## src/rtl/conversor_bin_bcd_seq.sv

```systemverilog
// Sequential binary-to-BCD converter (shift-and-add-3, one bit per clock).
// Optional two's complement input with separate sign flag; start/busy/done handshake.
module conversor_bin_bcd_seq #(
    parameter int unsigned WIDTH  = 8,
    parameter int unsigned DIGITS = 3
) (
    input  logic                  clk,
    input  logic                  rst_n,
    input  logic                  start,
    input  logic                  signed_mode,
    input  logic [WIDTH-1:0]      bin_in,
    output logic                  busy,
    output logic                  done,
    output logic [4*DIGITS-1:0]   bcd_out,
    output logic                  negative
);

    localparam int unsigned BCDW = 4 * DIGITS;
    localparam int unsigned CW   = $clog2(WIDTH + 1);

    typedef enum logic {
        IDLE,
        CONV
    } state_t;

    state_t                state_q, state_d;
    logic [WIDTH-1:0]      bin_q, bin_d;
    logic [BCDW-1:0]       scr_q, scr_d;
    logic [CW-1:0]         cnt_q, cnt_d;
    logic                  sign_q, sign_d;
    logic                  done_q, done_d;
    logic [BCDW-1:0]       bcd_q, bcd_d;
    logic                  neg_q, neg_d;

    logic [WIDTH-1:0]      mag;
    logic [BCDW-1:0]       adj;
    logic [BCDW+WIDTH-1:0] shifted;

    // Magnitude of the request: two's complement negate only for signed negative inputs
    always_comb begin
        mag = bin_in;
        if (signed_mode && bin_in[WIDTH-1]) begin
            mag = ~bin_in + WIDTH'(1);
        end
    end

    // Add-3 correction on every scratch digit >= 5, then shift {scratch, binary} left
    always_comb begin
        adj = scr_q;
        for (int unsigned i = 0; i < DIGITS; i++) begin
            if (scr_q[4*i +: 4] >= 4'd5) begin
                adj[4*i +: 4] = scr_q[4*i +: 4] + 4'd3;
            end
        end
        // Top scratch bit never carries for legal WIDTH/DIGITS, so it is dropped
        shifted = {adj[BCDW-2:0], bin_q, 1'b0};
    end

    // Next-state and datapath update for the IDLE/CONV controller
    always_comb begin
        state_d = state_q;
        bin_d   = bin_q;
        scr_d   = scr_q;
        cnt_d   = cnt_q;
        sign_d  = sign_q;
        done_d  = 1'b0;
        bcd_d   = bcd_q;
        neg_d   = neg_q;
        unique case (state_q)
            IDLE: begin
                if (start) begin
                    bin_d   = mag;
                    sign_d  = signed_mode & bin_in[WIDTH-1];
                    scr_d   = '0;
                    cnt_d   = CW'(WIDTH);
                    state_d = CONV;
                end
            end
            CONV: begin
                scr_d = shifted[BCDW+WIDTH-1:WIDTH];
                bin_d = shifted[WIDTH-1:0];
                cnt_d = cnt_q - CW'(1);
                if (cnt_q == CW'(1)) begin
                    bcd_d   = shifted[BCDW+WIDTH-1:WIDTH];
                    neg_d   = sign_q;
                    done_d  = 1'b1;
                    state_d = IDLE;
                end
            end
            default: state_d = IDLE;
        endcase
    end

    // State and datapath registers with asynchronous active-low reset
    always_ff @(posedge clk or negedge rst_n) begin
        if (!rst_n) begin
            state_q <= IDLE;
            bin_q   <= '0;
            scr_q   <= '0;
            cnt_q   <= '0;
            sign_q  <= 1'b0;
            done_q  <= 1'b0;
            bcd_q   <= '0;
            neg_q   <= 1'b0;
        end else begin
            state_q <= state_d;
            bin_q   <= bin_d;
            scr_q   <= scr_d;
            cnt_q   <= cnt_d;
            sign_q  <= sign_d;
            done_q  <= done_d;
            bcd_q   <= bcd_d;
            neg_q   <= neg_d;
        end
    end

    assign busy     = (state_q == CONV);
    assign done     = done_q;
    assign bcd_out  = bcd_q;
    assign negative = neg_q;

endmodule

```

## config.mk

```make
export PLATFORM = ihp-sg13g2
export DESIGN_NAME = conversor_bin_bcd_seq
export DESIGN_NICKNAME = d
export VERILOG_FILES = /design/src/rtl/conversor_bin_bcd_seq.sv
export SDC_FILE = /design/constraint.sdc
export NUM_CORES = 1
export LEC_CHECK = 0
export ABC_AREA = 0
export BUFFER_PORTS_ARGS = -buffer_cell sg13g2_buf_2
export CELL_PAD_IN_SITES_DETAIL_PLACEMENT = 1
export CELL_PAD_IN_SITES_GLOBAL_PLACEMENT = 1
export CORE_MARGIN = 24
export CORE_UTILIZATION = 40
export CTS_CLUSTER_DIAMETER = 120
export DETAILED_ROUTE_END_ITERATION = 8
export HOLD_SLACK_MARGIN = 0.15
export MAX_ROUTING_LAYER = Metal4
export PLACE_DENSITY = 0.81
export SYNTH_ARGS = -nofsm -noshare
export SYNTH_HDL_FRONTEND = slang
export SYNTH_SLANG_ARGS = --single-unit
```

## constraint.sdc

```tcl
create_clock -name clk -period 1.1 [get_ports clk]
set_input_delay 0.22 -clock clk [delete_from_list [all_inputs] [get_ports clk]]
set_output_delay 0.22 -clock clk [all_outputs]
set_load 0.05 [all_outputs]
```

==> flow_summary.yaml, run 1 <==
floorplanning:
  core_area_um2: 8710
  design.die.area_um2: 20700
  taps: 0
  fp.dieH_um: 144
  initial_core_util_pct: 42.3
  ios: 27
  die_width_um: 144
  core.rowCount: 24
place:
  gp_congestion: 0.590
  post-place-ws_ps: 103
  dp.cells: 255
  dpl.hpwl_mm: 5.09
  i_o_buffers: 26
clock_network:
  cts_buffers: 9
  max-clock-path-buffers: 2
  cts.root.buffer_cell: "sg13g2_buf_4"
  tritoncts: "built"
  clock_transition_at_path_regs_ps: 40
  cts_htree_levels: 3
  source_to_sink_clock_delay_at_the_later_pin_of_the_worst_skew_pair_ps: 230
  clock_sinks: 40
  post-cts-setup-buffers: 0
worst_setup_path:
  slowest_library_cell_on_the_worst_path: "sg13g2_dfrbpq_1"
  worst_ep_arrival_time_ps: 790
  worst-path-max-fanout: 7
  source_of_the_worst_register_to_register_timing_path: "cnt_q[0]"
  crit_type: "flop to output port"
  worstSetupStartpointType: "flop"
  worst-r2r-setup-slack_ps: 120
  critical-path-top-cell-by-count: "sg13g2_buf_2"
  endpoint_kind: "output port"
  worstRegToRegCells: 6
  worst_path_largest_cell_delay_ps: 250
  reg2reg_to: "bcd_out[5]"
  cp.required_ps: 880
  timing.critical_path.cells: "buf_2, buf_2"
final_layout:
  instances_no_fill: 264
  seq_cell_area_um2: 1960
  layout_commonest_cell: "sg13g2_dfrbpq_1"
  antenna_cells_inserted: 0
  fill_cell_total_of_the_finished_layout: 603
  layout.cells.most_common_list: "sg13g2_dfrbpq_1 (40), sg13g2_buf_2 (33), sg13g2_o21ai_1 (23)"
  layout_cell_share_with_drive_strength_beyond_1_pct: 18.2
  finalNetCount: 278
  area_grow_syn2layout_pct: 12.6
  multiInputGateArea_um2: 1560
routing:
  detail_route.drc_violations: 0
  route.vias.total: 1606
  detail_route.vias_per_cell: 6.08
  drt_iter0_markers: 102
  drtAntennaViolNets: 0
  wl_metal3_mm: 2.80
  wirelength_metal2_mm: 3.65
  dr_wl_cell_um: 24.7
  wl_metal4_um: 69
  dr.pass1.iters: 5
  wl_mm: 6.52
sta:
  hold_violations: 0
  final.period_utilization_pct: 92.3
  rsz0062_at_grt: "false"
  drv_fanout: 0
  setup_slack_ps: 85.1
  finalSetupTns_ps: 0
  timing.slew.headroom_pct: 90.5
  setup_violations: 0
  drv_slew: 0
  tightestPinTransition_ps: 237
  clock_skew_ps: 4.35
  finalCriticalPeriod_ps: 1010
  max_freq_mhz: 985
grt:
  grt_max_degree: 9
  grt_pass1_wl_mm: 10.7
  grt_pass1_vias: 1728
  grt.overflow.total: 0
  grt_use_total_pct: 6.20
  initial_antenna_violation_count: 0
synthesis:
  count_of_state_elements_after_synthesis: 40
  synth_ff_type: "sg13g2_dfrbpq_1"
  synthesis.yosys.warnings: 1
  syn_avg_cell_area_um2: 16.9
  syn-instance-count: 218
  ys_types: 24
  synth_area_um2: 3690
  postSynthNetCount: 230
  seq_area_frac_synth_pct: 53.2
hold_path:
  worstHoldPathCells: 3
  min_to: "bin_q[0]"
  hold_path.startpoint: "bin_in[0]"
  worstHoldPathType: "input pin to flop"
run:
  max-cap-violations: 0
power:
  power.leakage_uw: 0.279
  irDropWorstVdd_uv: 7010
  power.density_cell_area_nw_per_um2: 1350
run_status:
  status: "completed"
## kinds of logic (layout without fill, tap and decap cells)
family	count (synthesis)	count (layout)	synth area share, %
flip-flops	40	40	53.2
XOR/XNOR	8	8	3.15
AO/OA/AOI/OAI	53	53	13.8
AND/OR/NAND/NOR	85	85	20.6
multiplexers	10	10	4.92
buffers and inverters	22	68	4.43
## cells in the mapped netlist (3+ instances only)
master           number  area (um2)
sg13g2_xnor2_1        5        72.6
sg13g2_nand3_1       14         127
sg13g2_nand3b_1       4        50.8
sg13g2_nand2_1       17         123
sg13g2_buf_2          4        36.3
sg13g2_o21ai_1       23         209
sg13g2_nor3_1         4        36.3
sg13g2_a21oi_1       19         172
sg13g2_mux2_1        10         181
sg13g2_inv_1         11        59.9
sg13g2_nand2b_1       8        72.6
sg13g2_xor2_1         3        43.5
sg13g2_a22oi_1        7        75.9
sg13g2_a21o_1         4        50.8
sg13g2_dfrbpq_1      40        1960
sg13g2_nor2b_1        9        81.6
sg13g2_buf_1          6        43.5
sg13g2_and2_1         4        36.3
sg13g2_nor2_1        19         138
## cell type report
cell class	count	area share, %
multi-input combinational	156	37.7
sequential	40	47.2
inverter	11	1.44
timing repair buffer	48	10.6
clock buffer	9	3.15
## where the power goes
| group | internal (uW) | total (uW) | switching [uW] |
|---|---|---|---|
| Clock | 300 | 618 | 318 |
| Sequential | 2800 | 3140 | 336 |
| Combinational | 765 | 1850 | 1090 |
| Total | 3870 | 5610 | 1740 |
## worst max-delay path by stage
stage	from	endpoint	slack (ps)	depth (start not counted)
final	busy	busy	90	2
after global routing	busy	busy	8	2
after CTS	busy	busy	10	2
after detailed placement	bin_in[2]	bin_q[4]	100	5
after global placement	bin_in[2]	bin_q[5]	150	5
after floorplan	busy	bcd_out[11]	0.7	5
## routing by layer
layer   vias to the layer above  part of all wire [%]  global-route usage [%]
Metal1                      871                     -                       -
Metal2                      721                    56                    11.6
Metal3                       14                    43                    6.82
Metal4                        0                   1.1                       0
Metal5                        -                     0                       -
## flip-flops by register name, summed over array words and instances (netlist names)
name and count:
negative 1, sign_q 1, bcd_out 12, scr_q 12, bin_q 8, cnt_q 4, busy 1, done 1
## metrics by stage
stage	hold WS [ps]	total power (uW)	area (um2)	utilization, %
final	208	5610	4150	47.7
after global routing	198	5960	4150	47.7
after CTS	200	5670	4150	47.7
after detailed placement	284	5050	4020	46.2
after global placement	279	4960	4020	46.2
after floorplan	263	4500	3690	-
## worst max-delay path, delay by kind of cell, from the launching register on
kind / cells / cell delay, ps
buf+inv: 2 / 310
flops: 1 / 250
## what timing repair did
item | in CTS | in global routing
endpoints found under the setup margin | 0 | 1
hold buffers | 0 | 0
resized for setup | 0 | 1
(Power assumes the default switching activity.)
==> run 2, diff against run 1 <==
GPL_TIMING_DRIVEN = 0   (was not set)
==> run 2 against run 1 <==
Effect of this change:
- clock power grew 1%
- total power up 2.6%
- die area unchanged
- cell area grew 1.6%
- maximum frequency fell by 2.6%
- worst hold slack lost 3.4 ps
- clock skew up 1.6 ps
- count of clock-buffer cells in the layout is the same
- register-to-register slack worse by 60 ps
- via count rose by 4.0%
- sequential cell count stayed put
- critical path type is now flop to flop
- highest routed layer unchanged
==> flow_summary.yaml, run 2 (synthesized netlist as in run 1, its figures left out) <==
routing:
  wl_metal4_um: 30
  top_layer: "Metal4"
  wl_metal3_mm: 3.34
  drtAntennaViolNets: 0
  detail_route.vias_per_cell: 6.14
  wirelength_metal2_mm: 4.12
  dr_wl_cell_um: 27.5
  detail_route.drc_violations: 0
  route.vias.total: 1671
  dr.pass1.iters: 4
  drt_iter0_markers: 110
  wl_mm: 7.49
clock_network:
  source_to_sink_clock_delay_at_the_later_pin_of_the_worst_skew_pair_ps: 230
  tritoncts: "built"
  cts.root.buffer_cell: "sg13g2_buf_4"
  cts_htree_levels: 3
  clock_sinks: 40
  clock_transition_at_path_regs_ps: 40
  cts_buffers: 9
  max-clock-path-buffers: 2
sta:
  clock_skew_ps: 5.90
  tightestPinTransition_ps: 301
  finalCriticalPeriod_ps: 1040
  setup_violations: 0
  final.period_utilization_pct: 94.8
  max_freq_mhz: 959
  drv_fanout: 0
  final.hold.worst_slack_ps: 204
  drv_slew: 0
  timing.slew.headroom_pct: 88.0
  hold_violations: 0
worst_setup_path:
  worstRegToRegCells: 6
  worst_path_largest_cell_delay_ps: 230
  worst-path-max-fanout: 8
  endpoint_kind: "flop"
  worstSetupStartpointType: "flop"
  critical-path-top-cell-by-count: "sg13g2_buf_8"
  crit_type: "flop to flop"
  timing.critical_path.cells: "buf_8, nand2_2, nor4_2, buf_2, buf_8, mux2_1"
  worst_ep_arrival_time_ps: 1150
  slowest_library_cell_on_the_worst_path: "sg13g2_dfrbpq_2"
  cp.required_ps: 1210
place:
  placement_stage_cell_area_um2: 4040
  dp.cells: 260
  dpl.hpwl_mm: 5.67
  gp_congestion: 0.593
  i_o_buffers: 25
power:
  power.density_cell_area_nw_per_um2: 1370
  total_power_uw: 5760
  irDropWorstVdd_uv: 8270
  power.leakage_uw: 0.273
final_layout:
  fill_cell_total_of_the_finished_layout: 600
  layout.core_utilization_pct: 48.4
  instances_no_fill: 272
  layout_cell_share_with_drive_strength_beyond_1_pct: 17.3
  multiInputGateArea_um2: 1560
  antenna_cells_inserted: 0
  layout.cells.most_common_list: "sg13g2_dfrbpq_1 (39), sg13g2_buf_2 (30), sg13g2_buf_1 (23), sg13g2_o21ai_1 (23)"
  area_grow_syn2layout_pct: 14.4
  seq_cell_area_um2: 1960
  design_area_um2: 4220
  finalNetCount: 286
  layout_commonest_cell: "sg13g2_dfrbpq_1"
floorplanning:
  core.rowCount: 24
  core_area_um2: 8710
  taps: 0
  design.die.area_um2: 20700
  initial_core_util_pct: 42.3
  die_width_um: 144
  fp.dieH_um: 144
  ios: 27
run:
  max-cap-violations: 0
hold_path:
  worstHoldPathType: "input pin to flop"
  worstHoldPathCells: 3
grt:
  grt_pass1_vias: 1849
  initial_antenna_violation_count: 0
  grt_pass1_wl_mm: 12.1
  grt_use_total_pct: 7.12
  grt.overflow.total: 0
  grt_max_degree: 9
run_status:
  status: "completed"
[run 2: final cells by class]
cell class | count | share of cell area (%)
plain buffers | 10 | 1.89
clock buffers | 9 | 3.10
inverters | 11 | 1.46
multi-input cells | 156 | 37.1
flip-flops and latches | 40 | 46.5
repair buffers | 46 | 9.98
[run 2: path summary, 6_finish.rpt]
path / startpoint / end / slack [ps]
max: busy / bcd_out[8] / 60
min: bin_in[0] / bin_q[0] / 200
max reg2reg: busy / bcd_out[8] / 60
min reg2reg: sign_q / sign_q / 290
max in group asynchronous: rst_n / bcd_out[6] / 390
min in group asynchronous: rst_n / scr_q[5] / 380
[run 2: critical path, delay by kind of cell, from the launching register on]
kind,cells,cell delay [ps]
flops,1,230
simple gates,2,190
mux,1,150
buf+inv,3,350
[run 2: repair_timing]
item	4_1_cts	5_1_grt
gates resized for setup	8	3
endpoints found under the setup margin	22	13
hold buffers	0	0
pin swaps	1	1
setup buffers	3	1
[run 2: routing by layer]
layer,up-vias,GRT usage [%]
Metal1,888,-
Metal2,775,13.1
Metal3,8,7.99
Metal4,0,0
Metal5,-,-
[run 2: power breakdown]
group	switching, uW	internal [uW]
sequential	312	2800
combinational	1190	832
clock	326	300
[run 2: metrics by stage]
stage	worst slack [ps]	TNS [ps]
after floorplan	0.737	0
after global placement	66.4	0
after detailed placement	-377	-4950
after CTS	28.9	0
after global routing	-3.95	-6.56
final	57.7	0
==> run 3, diff against run 2 <==
CORE_UTILIZATION = 46   (was 40)
PLACE_DENSITY = 0.9   (was 0.81)
==> run 3 against run 2 <==
Effect of this change:
- cell area increased by 1.3%
- wire length is 0.85% higher
- die area down 8.8%
- sequential share of layout area shrank 0.61 points
- critical endpoint is now bcd_out[4]
- global-route usage rose by 0.63 points
- setup slack improved by 6.7 ps
- critical path depth did not move
==> flow_summary.yaml, run 3 (synthesized netlist as in run 1, its figures left out) <==
routing:
  wl_metal3_mm: 3.15
  wl_mm: 7.56
  detail_route.vias_per_cell: 6.26
  dr.pass1.iters: 4
  wirelength_metal2_mm: 4.17
  detail_route.drc_violations: 0
  route.vias.total: 1733
  drt_iter0_markers: 86
  dr_wl_cell_um: 27.3
  wl_metal4_um: 238
  drtAntennaViolNets: 0
floorplanning:
  core_area_um2: 7760
  design.die.area_um2: 18900
  initial_core_util_pct: 47.5
  die_width_um: 138
  core.rowCount: 23
  taps: 0
  fp.dieH_um: 138
  ios: 27
sta:
  final.period_utilization_pct: 94.1
  finalCriticalPeriod_ps: 1040
  final.hold.worst_slack_ps: 229
  drv_slew: 0
  max_freq_mhz: 966
  setup_violations: 0
  setup_slack_ps: 64.4
  clock_skew_ps: 5.29
  tightestPinTransition_ps: 322
  rsz0062_at_grt: "false"
  hold_violations: 0
  drv_fanout: 0
  timing.slew.headroom_pct: 87.2
final_layout:
  seq_cell_area_um2: 1960
  layout_commonest_cell: "sg13g2_dfrbpq_1"
  antenna_cells_inserted: 0
  fill_cell_total_of_the_finished_layout: 523
  layout.core_utilization_pct: 55.1
  multiInputGateArea_um2: 1560
  finalNetCount: 291
  area_grow_syn2layout_pct: 15.9
  layout_cell_share_with_drive_strength_beyond_1_pct: 16.6
  design_area_um2: 4270
  instances_no_fill: 277
  layout.cells.most_common_list: "sg13g2_dfrbpq_1 (39), sg13g2_buf_2 (29), sg13g2_buf_1 (29)"
worst_setup_path:
  crit_path_start: "busy"
  slowest_library_cell_on_the_worst_path: "sg13g2_dfrbpq_2"
  worstSetupStartpointType: "flop"
  worst_path_largest_cell_delay_ps: 230
  worst_path_dominant_cell_family: "buffers and inverters"
  cp.required_ps: 1200
  worst_ep_arrival_time_ps: 1130
  endpoint_kind: "flop"
  worst-r2r-setup-slack_ps: 60
  worst-path-max-fanout: 8
  timing.critical_path.cells: "buf_16, nand2_2, nor4_2, buf_2, buf_8, mux2_1"
  source_of_the_worst_register_to_register_timing_path: "busy"
  timing.critical_path.buf_inv: 3
  crit_type: "flop to flop"
grt:
  initial_antenna_violation_count: 0
  grt_max_degree: 9
  grt_use_total_pct: 7.75
  grt.overflow.total: 0
  grt_pass1_wl_mm: 12.3
  grt_pass1_vias: 1853
place:
  post-place-ws_ps: -382
  dp.cells: 260
  gp_congestion: 0.588
  dpl.hpwl_mm: 5.76
  placement_stage_cell_area_um2: 4040
  i_o_buffers: 25
run:
  max-cap-violations: 0
power:
  combinationalPowerShare_pct: 36.1
  irDropWorstVdd_uv: 7700
  power.density_cell_area_nw_per_um2: 1370
  power.internal_uw: 3990
  total_switching_power_uw: 1850
  power.leakage_uw: 0.211
  power.share.sequential_pct: 53.5
  pwr-share-clk_pct: 10.4
  power.share.switching_pct: 31.7
hold_path:
  worstHoldPathType: "input pin to flop"
  hold_path.startpoint: "bin_in[6]"
clock_network:
  cts_htree_levels: 3
  max-clock-path-buffers: 2
  clock_sinks: 40
  clock_transition_at_path_regs_ps: 40
  cts.root.buffer_cell: "sg13g2_buf_4"
  tritoncts: "built"
  source_to_sink_clock_delay_at_the_later_pin_of_the_worst_skew_pair_ps: 220
  cts_buffers: 9
run_status:
  status: "completed"
[run 3: repair_timing]
item | 4_1_cts | 5_1_grt
pin swaps | 1 | 1
setup endpoints to repair | 29 | 13
hold buffers | 0 | 0
resized for setup | 9 | 2
setup buffers | 5 | 5
[run 3: power by group through the flow]
stage               logic (uW)  registers [uW]  clock network [uW]
global route              2320            3180                 682
detailed placement        2020            3130                   0
finish                    2100            3120                 609
floorplan                 1070            3420                   0
CTS                       2140            3110                 629
global placement          1860            3100                   0
[run 3: layout make-up]
class / count / area share [%]
Multi-Input combinational cell: 156 / 36.6
Inverter: 11 / 1.44
Buffer: 10 / 1.87
Clock buffer: 9 / 3.06
Timing Repair Buffer: 51 / 11.2
Sequential cell: 40 / 45.9
[run 3: final timing paths]
| check | to | cells after the start |
|---|---|---|
| setup / recovery | bcd_out[4] | 6 |
| hold / removal | bin_q[6] | 3 |
| setup reg to reg | bcd_out[4] | 6 |
| hold reg to reg | sign_q | 2 |
| max in group asynchronous | bcd_out[0] | 3 |
| min in group asynchronous | scr_q[5] | 2 |
[run 3: stage by stage]
step	total power, uW	setup TNS (ps)
after global routing	6180	0
after detailed placement	5150	-5160
final	5840	0
after global placement	4960	0
after floorplan	4500	0
after CTS	5880	0
[run 3: routing by layer]
metal | share of wire (%) | GRT usage [%] | up-vias
Metal4 | 3.1 | 0 | 0
Metal2 | 55 | 15.2 | 797
Metal3 | 42 | 7.97 | 40
Metal5 | 0 | - | -
Metal1 | - | - | 896
[run 3: worst reg2reg max path, stage by stage (launching register included)]
cell and delay, ps:
sg13g2_dfrbpq_2 230, sg13g2_buf_16 90, sg13g2_nand2_2 40, sg13g2_nor4_2 150
sg13g2_buf_2 140, sg13g2_buf_8 90, sg13g2_mux2_1 160
